`src/rtl/btn_conditioner.sv`:
```
// Push-button front end: two-flop synchroniser, per-bit debounce with rising-edge
// pulse, and an arbiter that folds the four direction buttons into a one-hot vector.
module btn_conditioner #(
  parameter int DEBOUNCE_CYCLES = 1_000_000,
  parameter int CNT_W           = $clog2(DEBOUNCE_CYCLES)
) (
  input  logic       clk,
  input  logic       rst,
  input  logic [4:0] btn_raw,
  output logic [4:0] btn_level,
  output logic [4:0] btn_press,
  output logic [4:0] btn_out,
  output logic       dir_valid
);

  localparam logic [CNT_W-1:0] CNT_MAX = CNT_W'(DEBOUNCE_CYCLES - 1);
  localparam logic [CNT_W-1:0] CNT_ONE = CNT_W'(1);

  typedef enum logic {
    ST_IDLE = 1'b0,
    ST_HOLD = 1'b1
  } state_t;

  logic [4:0]       sync_q1;
  logic [4:0]       sync_q2;
  logic [4:0]       stable_q;
  logic [4:0]       stable_d;
  logic [4:0]       press_q;
  logic [CNT_W-1:0] cnt_q [5];
  logic [CNT_W-1:0] cnt_d [5];

  state_t           state_q;
  state_t           state_d;
  logic [3:0]       sel_q;
  logic [3:0]       sel_d;
  logic [3:0]       dir_lvl;
  logic [3:0]       dir_onehot;

  // v & -v isolates the lowest set bit, giving up > left > right > down priority.
  function automatic logic [3:0] lowest_set(input logic [3:0] v);
    return v & (~v + 4'd1);
  endfunction

  always_ff @(posedge clk or negedge rst) begin
    if (!rst) begin
      sync_q1 <= '0;
      sync_q2 <= '0;
    end else begin
      sync_q1 <= btn_raw;
      sync_q2 <= sync_q1;
    end
  end

  // A disagreeing sample counts up; any agreeing sample restarts the run.
  always_comb begin
    for (int i = 0; i < 5; i++) begin
      stable_d[i] = stable_q[i];
      cnt_d[i]    = '0;
      if (sync_q2[i] != stable_q[i]) begin
        if (cnt_q[i] == CNT_MAX) begin
          stable_d[i] = ~stable_q[i];
        end else begin
          cnt_d[i] = cnt_q[i] + CNT_ONE;
        end
      end
    end
  end

  always_ff @(posedge clk or negedge rst) begin
    if (!rst) begin
      stable_q <= '0;
      press_q  <= '0;
      for (int i = 0; i < 5; i++) begin
        cnt_q[i] <= '0;
      end
    end else begin
      stable_q <= stable_d;
      press_q  <= stable_d & ~stable_q;
      for (int i = 0; i < 5; i++) begin
        cnt_q[i] <= cnt_d[i];
      end
    end
  end

  assign dir_lvl = stable_q[4:1];

  always_ff @(posedge clk or negedge rst) begin
    if (!rst) begin
      state_q <= ST_IDLE;
      sel_q   <= '0;
    end else begin
      state_q <= state_d;
      sel_q   <= sel_d;
    end
  end

  // The held direction keeps ownership; on its release the lowest other held one takes over.
  always_comb begin
    state_d = state_q;
    sel_d   = sel_q;
    if (state_q == ST_IDLE) begin
      if (|dir_lvl) begin
        state_d = ST_HOLD;
        sel_d   = lowest_set(dir_lvl);
      end
    end else begin
      if (!(|(dir_lvl & sel_q))) begin
        if (|dir_lvl) begin
          sel_d = lowest_set(dir_lvl);
        end else begin
          state_d = ST_IDLE;
          sel_d   = '0;
        end
      end
    end
  end

  assign dir_onehot = (state_q == ST_HOLD) ? sel_q : 4'd0;
  assign btn_level  = stable_q;
  assign btn_press  = press_q;
  assign btn_out    = {dir_onehot, stable_q[0]};
  assign dir_valid  = |dir_onehot;

endmodule
```
`config.mk`:
```
export PLATFORM = ihp-sg13g2
export DESIGN_NAME = btn_conditioner
export DESIGN_NICKNAME = d
export VERILOG_FILES = /design/src/rtl/btn_conditioner.sv
export SDC_FILE = /design/constraint.sdc
export NUM_CORES = 1
export LEC_CHECK = 0
export ABC_AREA = 1
export BUFFER_PORTS_ARGS = -buffer_cell sg13g2_buf_2
export CELL_PAD_IN_SITES_DETAIL_PLACEMENT = 1
export CELL_PAD_IN_SITES_GLOBAL_PLACEMENT = 1
export CORE_ASPECT_RATIO = 0.9
export CORE_UTILIZATION = 40
export CTS_BUF_LIST = sg13g2_buf_16
export DETAILED_ROUTE_END_ITERATION = 8
export PLACE_DENSITY_LB_ADDON = 0.1
export SLEW_MARGIN = 20
export SYNTH_ARGS = -nofsm -noshare
export SYNTH_HDL_FRONTEND = slang
export SYNTH_SLANG_ARGS = --single-unit
export TNS_END_PERCENT = 20
```
`constraint.sdc`:
```
create_clock -name clk -period 1.75 [get_ports clk]
set_input_delay 0.35 -clock clk [delete_from_list [all_inputs] [get_ports clk]]
set_output_delay 0.35 -clock clk [all_outputs]
set_load 0.02 [all_outputs]
```
==> results.json, run 1 <==
{
  "status": "finished with violations",
  "failed_checks": "max-fanout violations",
  "worst_pin_slew_ns": 0.320,
  "rr_endpoint": "cnt_q[77]$_DFF_PN0_",
  "drtIter0Drc": 159,
  "grt_pass1_vias": 4634,
  "io_buffers": 22,
  "die_area_sq_um": 37700,
  "finalWirelength_microns": 16900,
  "ys_types": 23,
  "layout-drive-gt1-share_pct": 15.3,
  "fin_cells": 746,
  "skew_ns": 0.00349,
  "internal_power_w": 0.00798,
  "setup_viol": 0,
  "synth_area_leaders": "dfrbpq_1 (61%), nor2_1 (8.5%), nor3_1 (7.7%), inv_1 (5.2%), nand2_1 (4.9%)",
  "path_class": "flip-flop to flip-flop",
  "pwr-share-seq_pct": 41.8,
  "antenna_found_initial": 0,
  "drv_cap": 0,
  "hold_depth": 1,
  "io_pins": 23,
  "core-area_sq_um": 24600,
  "finalCritPeriodShare_pct": 99.3,
  "slew_violations": 0,
  "ff2ff_path_depth": 12,
  "p_per_area_nw_per_um2": 721,
  "tap_cells": 0,
  "avgSynthCellArea_sq_um": 16.4,
  "remaining_drc_errors": 0,
  "slew_headroom_pct": 87.2,
  "whs_ns": 0.154,
  "dpl_worst_slack_ns": -0.0334,
  "fill_cells": 1588,
  "yosys-top-cells-count": "dfrbpq_1 (125), nor2_1 (118), inv_1 (96), nor3_1 (86), nand2_1 (69)",
  "fin_setup_tns_ns": 0,
  "worst_setup_path_end_kind": "flip-flop",
  "gp_congestion": 0.453,
  "ys_warn_count": 1,
  "syn_to_final_growth_pct": 28.5,
  "ys_ff_latch": 125,
  "die_x_microns": 203,
  "power_w": 0.00937,
  "insertion_delay_ns": 0.28,
  "critPathArrivalTime_ns": 1.88,
  "clockPowerShare_pct": 57.1,
  "drv_fanout": 1,
  "first_pass_iters": 4,
  "min_path_type": "input port to flip-flop",
  "p_switching_w": 0.00139,
  "ff2ff_setup_slack_ns": 0.01,
  "hold-path-endpoint": "sync_q1[0]$_DFF_PN0_",
  "place_inst": 674,
  "grt_max_degree": 17,
  "grt.overflow.total": 0,
  "finalCriticalPeriod_ns": 1.74,
  "yosysMostFrequentCell": "dfrbpq_1",
  "cts_root_buf": "buf_16",
  "netlist.area_leader.share_pct": 60.5,
  "row_count": 39,
  "worst_slack_ns": 0.0123,
  "numCtsBuffers": 49,
  "netlist_area_sq_um": 10100,
  "cp_max_fo": 4,
  "synth_cells": 618,
  "p_leak_nw": 747,
  "wl_per_cell_microns": 22.7,
  "hold_viol_final": 0,
  "worstHoldStart": "btn_raw[0]",
  "r2r-start": "cnt_q[60]$_DFF_PN0_",
  "swShare_pct": 14.8,
  "grt_pass1_wl_microns": 28000,
  "place_hpwl_microns": 11700,
  "vdd_drop_max_mv": 6.62,
  "cts_tree": "done",
  "max_freq_mhz": 575,
  "vias": 4365,
  "h-tree-depth": 5,
  "ys_seq_area_share_pct": 60.5,
  "start_util_pct": 41.1,
  "die_h_microns": 186,
  "yosysTopAreaCell": "dfrbpq_1",
  "synth_fp_nets": 625,
  "drtAntennaViolNets": 0,
  "track_usage_pct": 6.30,
  "rsz0062_at_grt": "yes",
  "clkTransAtPathRegs_ns": 0.02,
  "antenna_cells": 0,
  "p_comb_share_pct": 1.1,
  "ys.flop_type": "dfrbpq_1",
  "cts_sinks": 125,
  "critPathLaunchType": "flip-flop",
  "final_nets": 752,
  "clock_path_buffers": 3,
  "viasPerCell": 5.85,
  "cp.required_ns": 1.90
}
==> cells in the final DEF, fill, tap and decap left out, types with 4 or more instances in the layout <==
cell type / n
dfrbpq_1: 123
nor2_1: 116
inv_1: 99
nor3_1: 84
nand2_1: 64
buf_1: 62
buf_16: 49
buf_2: 26
nand3_1: 17
nor3_2: 17
nand4_1: 14
a21oi_1: 11
nand2_2: 10
nor4_1: 9
o21ai_1: 8
nor2b_2: 6
xnor2_1: 6
nand2b_1: 6
and2_1: 5
nor2b_1: 4
==> worst max-delay path: stages (launching register included) <==
cell      delay (ns)
dfrbpq_2        0.18
nand2_2         0.06
nor3_2          0.15
nand4_1         0.23
nor3_2          0.14
nand3_1         0.14
nor3_2          0.12
nand3_1         0.17
buf_1           0.12
nor2_2          0.08
and2_1          0.11
nor2_1          0.04
nor3_1          0.07
==> power groups by stage <==
stage	sequential (W)	combinational, W	clock, W
after floorplan	0.00394	0.0000386	0
after global placement	0.00394	0.000104	0
after detailed placement	0.00394	0.000107	0
after CTS	0.00392	0.000108	0.00540
after global routing	0.00392	0.000121	0.00556
final	0.00392	0.000105	0.00535
==> routing by layer <==
metal   wire length (microns)  track usage (%)  vias up
Metal4                     57                0        0
Metal3                   7000             9.60       21
Metal1                      -                -     2338
Metal2                   9880             16.5     2006
Metal5                      0                0        -
==> per-stage QoR <==
step	util, %	cell area (sq um)
finish	52.8	13000
global placement	42.9	10600
detailed placement	42.9	10600
CTS	52.2	12800
global route	52.8	13000
floorplan	-	10100
==> logic make-up (layout without fill, tap and decap cells) <==
logic type | count (synthesis) | in the layout | share of synthesized area, %
compound gates | 19 | 19 | 1.70
xor+xnor | 7 | 7 | 1.00
buf+inv | 109 | 237 | 6.10
flops | 125 | 125 | 60.5
simple gates | 358 | 358 | 30.7
==> how the worst max path moves through the flow <==
stage | to | slack (ns) | from
3_5_place_dp | cnt_q[59]$_DFF_PN0_ | -0.03 | cnt_q[40]$_DFF_PN0_
2_1_floorplan | cnt_q[59]$_DFF_PN0_ | 0.20 | cnt_q[40]$_DFF_PN0_
6_report | cnt_q[77]$_DFF_PN0_ | 0.01 | cnt_q[60]$_DFF_PN0_
4_1_cts | cnt_q[59]$_DFF_PN0_ | 0.006 | cnt_q[40]$_DFF_PN0_
5_1_grt | cnt_q[77]$_DFF_PN0_ | -0.12 | cnt_q[60]$_DFF_PN0_
3_3_place_gp | cnt_q[59]$_DFF_PN0_ | 0.07 | cnt_q[40]$_DFF_PN0_
==> repair_timing <==
action | in CTS | in global routing
setup buffers | 4 | 16
hold buffers | 0 | 0
gates resized for setup | 2 | 10
pin swaps | 3 | 17
endpoints found under the hold margin | 0 | 0
setup endpoints to repair | 3 | 21
==> layout make-up <==
type                            instances  area, sq um  share of cell area (%)
Inverter                               97          530                    4.08
Clock buffer                           49         2220                    17.1
Clock inverter                          3         16.3                   0.126
Multi-Input combinational cell        384         3420                    26.3
Sequential cell                       125         6130                    47.1
Timing Repair Buffer                   88          686                    5.28
==> registers in the layout, summed over array words and instances (netlist names) <==
name       flops
state_q        1
sync_q1        5
btn_press      5
btn_level      5
sync_q2        5
cnt_q        100
sel_q          4
Power figures use the tool's default switching activity.
==> inputs of run 2 (changes only) <==
==> constraint.sdc (replaced) <==
create_clock -name clk -period 1.75 [get_ports clk]
set_input_delay 0.4375 -clock clk [delete_from_list [all_inputs] [get_ports clk]]
set_output_delay 0.4375 -clock clk [all_outputs]
set_load 0.02 [all_outputs]
==> results.json, run 2 (same netlist as run 1, synthesis figures left out) <==
{
  "status": "finished with violations",
  "regMostFlops": "cnt_q",
  "worst_pin_slew_ns": 0.330,
  "failed_checks": "max-fanout violations",
  "power_w": 0.00936,
  "grt_pass1_vias": 4699,
  "die_x_microns": 203,
  "cts_tree": "done",
  "row_count": 39,
  "start_util_pct": 41.1,
  "largest_reg_flops": 100,
  "finalWirelength_microns": 16800,
  "worst_setup_path_end_kind": "flip-flop",
  "finalCoreUtilization_pct": 52.7,
  "critPathArrivalTime_ns": 1.80,
  "antenna_found_initial": 0,
  "drtAntennaViolNets": 0,
  "rsz0062_at_grt": "yes",
  "drv_fanout": 1,
  "place_inst": 673,
  "layout-drive-gt1-share_pct": 15.4,
  "whs_ns": 0.192,
  "multiInputGateArea_sq_um": 3400,
  "max_freq_mhz": 602,
  "grt_pass1_wl_microns": 28200,
  "clock_path_buffers": 3,
  "first_pass_iters": 4,
  "vias": 4288,
  "seq_area_sq_um": 6120,
  "final_common_cell": "dfrbpq_1",
  "vdd_drop_max_mv": 52.4,
  "place_hpwl_microns": 11900,
  "setup_viol": 0,
  "min_path_type": "flip-flop to flip-flop",
  "io_pins": 23,
  "finalCritPeriodShare_pct": 94.9,
  "layout_common_cells": "dfrbpq_1 (125), nor2_1 (117), inv_1 (99)",
  "grt.overflow.total": 0,
  "fin_setup_tns_ns": 0,
  "cp.required_ns": 1.89,
  "drtIter0Drc": 124,
  "wl_per_cell_microns": 22.6,
  "numCtsBuffers": 49,
  "clkTransAtPathRegs_ns": 0.02,
  "critPathLaunchType": "flip-flop",
  "die_h_microns": 186,
  "cp_max_fo": 6,
  "skew_ns": 0.00624,
  "track_usage_pct": 6.40,
  "cts_root_buf": "buf_16",
  "h-tree-depth": 5,
  "viasPerCell": 5.79,
  "finalCriticalPeriod_ns": 1.66,
  "grt_max_degree": 17,
  "core-area_sq_um": 24600,
  "fin_cells": 741,
  "io_buffers": 22,
  "syn_to_final_growth_pct": 28.4,
  "die_area_sq_um": 37700,
  "fill_cells": 1585,
  "slew_violations": 0,
  "cts_sinks": 125,
  "insertion_delay_ns": 0.28,
  "drv_cap": 0,
  "antenna_cells": 0,
  "tap_cells": 0,
  "p_per_area_nw_per_um2": 720,
  "p_leak_nw": 752,
  "hold_viol_final": 0,
  "remaining_drc_errors": 0,
  "final_nets": 747,
  "gp_congestion": 0.452,
  "ctsHoldBuffers": 0,
  "path_class": "flip-flop to flip-flop",
  "slew_headroom_pct": 86.8
}
-- run 2: changes by cell type in the layout (fill, tap and decap cells not counted), moves of 2 or more --
cell and delta:
dfrbpq_2 -2, buf_2 +2, buf_1 -10, buf_8 +2, dfrbpq_1 +2
-- run 2: through the flow --
stage / area (sq um) / worst slack, ns
4_1_cts: 12900 / 0.00326
3_5_place_dp: 10600 / -0.0630
5_1_grt: 13000 / -0.125
6_report: 13000 / 0.0888
3_3_place_gp: 10600 / 0.0658
2_1_floorplan: 10100 / 0.203
-- run 2: power by group --
| group | internal, W | switching (W) | total, W |
|---|---|---|---|
| combinational | 0.0000318 | 0.0000772 | 0.000109 |
| clock | 0.00405 | 0.00128 | 0.00533 |
| sequential | 0.00390 | 0.0000127 | 0.00392 |
| total | 0.00799 | 0.00137 | 0.00936 |
-- run 2: cell type report --
cell class              instances  share of cell area (%)
clock buffers                  49                    17.1
clock inverters                 3                   0.126
repair buffers                 83                    5.34
flip-flops and latches        125                    47.1
multi-input cells             384                    26.2
inverters                      97                    4.08
-- run 2: repair_timing --
item / 4_1_cts / 5_1_grt
resized for setup: 0 / 7
pin swaps: 3 / 6
setup buffers: 2 / 15
setup endpoints to repair: 1 / 20
gates cloned: 0 / 0
-- run 2: critical path, cell delays in order, from the launching register on --
cell and delay, ns:
dfrbpq_1 0.20, nand2_2 0.08, nor3_2 0.13, nand4_1 0.18
nor3_2 0.12, nand3_1 0.12, nor3_2 0.10, nand3_1 0.15
nor3_2 0.21, a21oi_1 0.12, nor3_1 0.10
-- run 2: path summary, 6_finish.rpt --
| kind | start | end | slack, ns | depth (start not counted) |
|---|---|---|---|---|
| worst max-delay path | cnt_q[0]$_DFF_PN0_ | cnt_q[18]$_DFF_PN0_ | 0.09 | 10 |
| max in group asynchronous | rst | cnt_q[77]$_DFF_PN0_ | 0.86 | 3 |
| min in group asynchronous | rst | cnt_q[20]$_DFF_PN0_ | 0.53 | 2 |
| worst max register to register | cnt_q[0]$_DFF_PN0_ | cnt_q[18]$_DFF_PN0_ | 0.09 | 10 |
| worst min register to register | sync_q1[4]$_DFF_PN0_ | sync_q2[4]$_DFF_PN0_ | 0.19 | 0 |
| worst min-delay path | sync_q1[4]$_DFF_PN0_ | sync_q2[4]$_DFF_PN0_ | 0.19 | 0 |
-- run 2: layer usage --
| layer | global-route usage [%] | routed length [microns] | vias to the layer above |
|---|---|---|---|
| Metal1 | - | - | 2337 |
| Metal2 | 16.4 | 9660 | 1935 |
| Metal3 | 9.99 | 7030 | 16 |
| Metal4 | 0 | 70 | 0 |
| Metal5 | 0 | 0 | - |
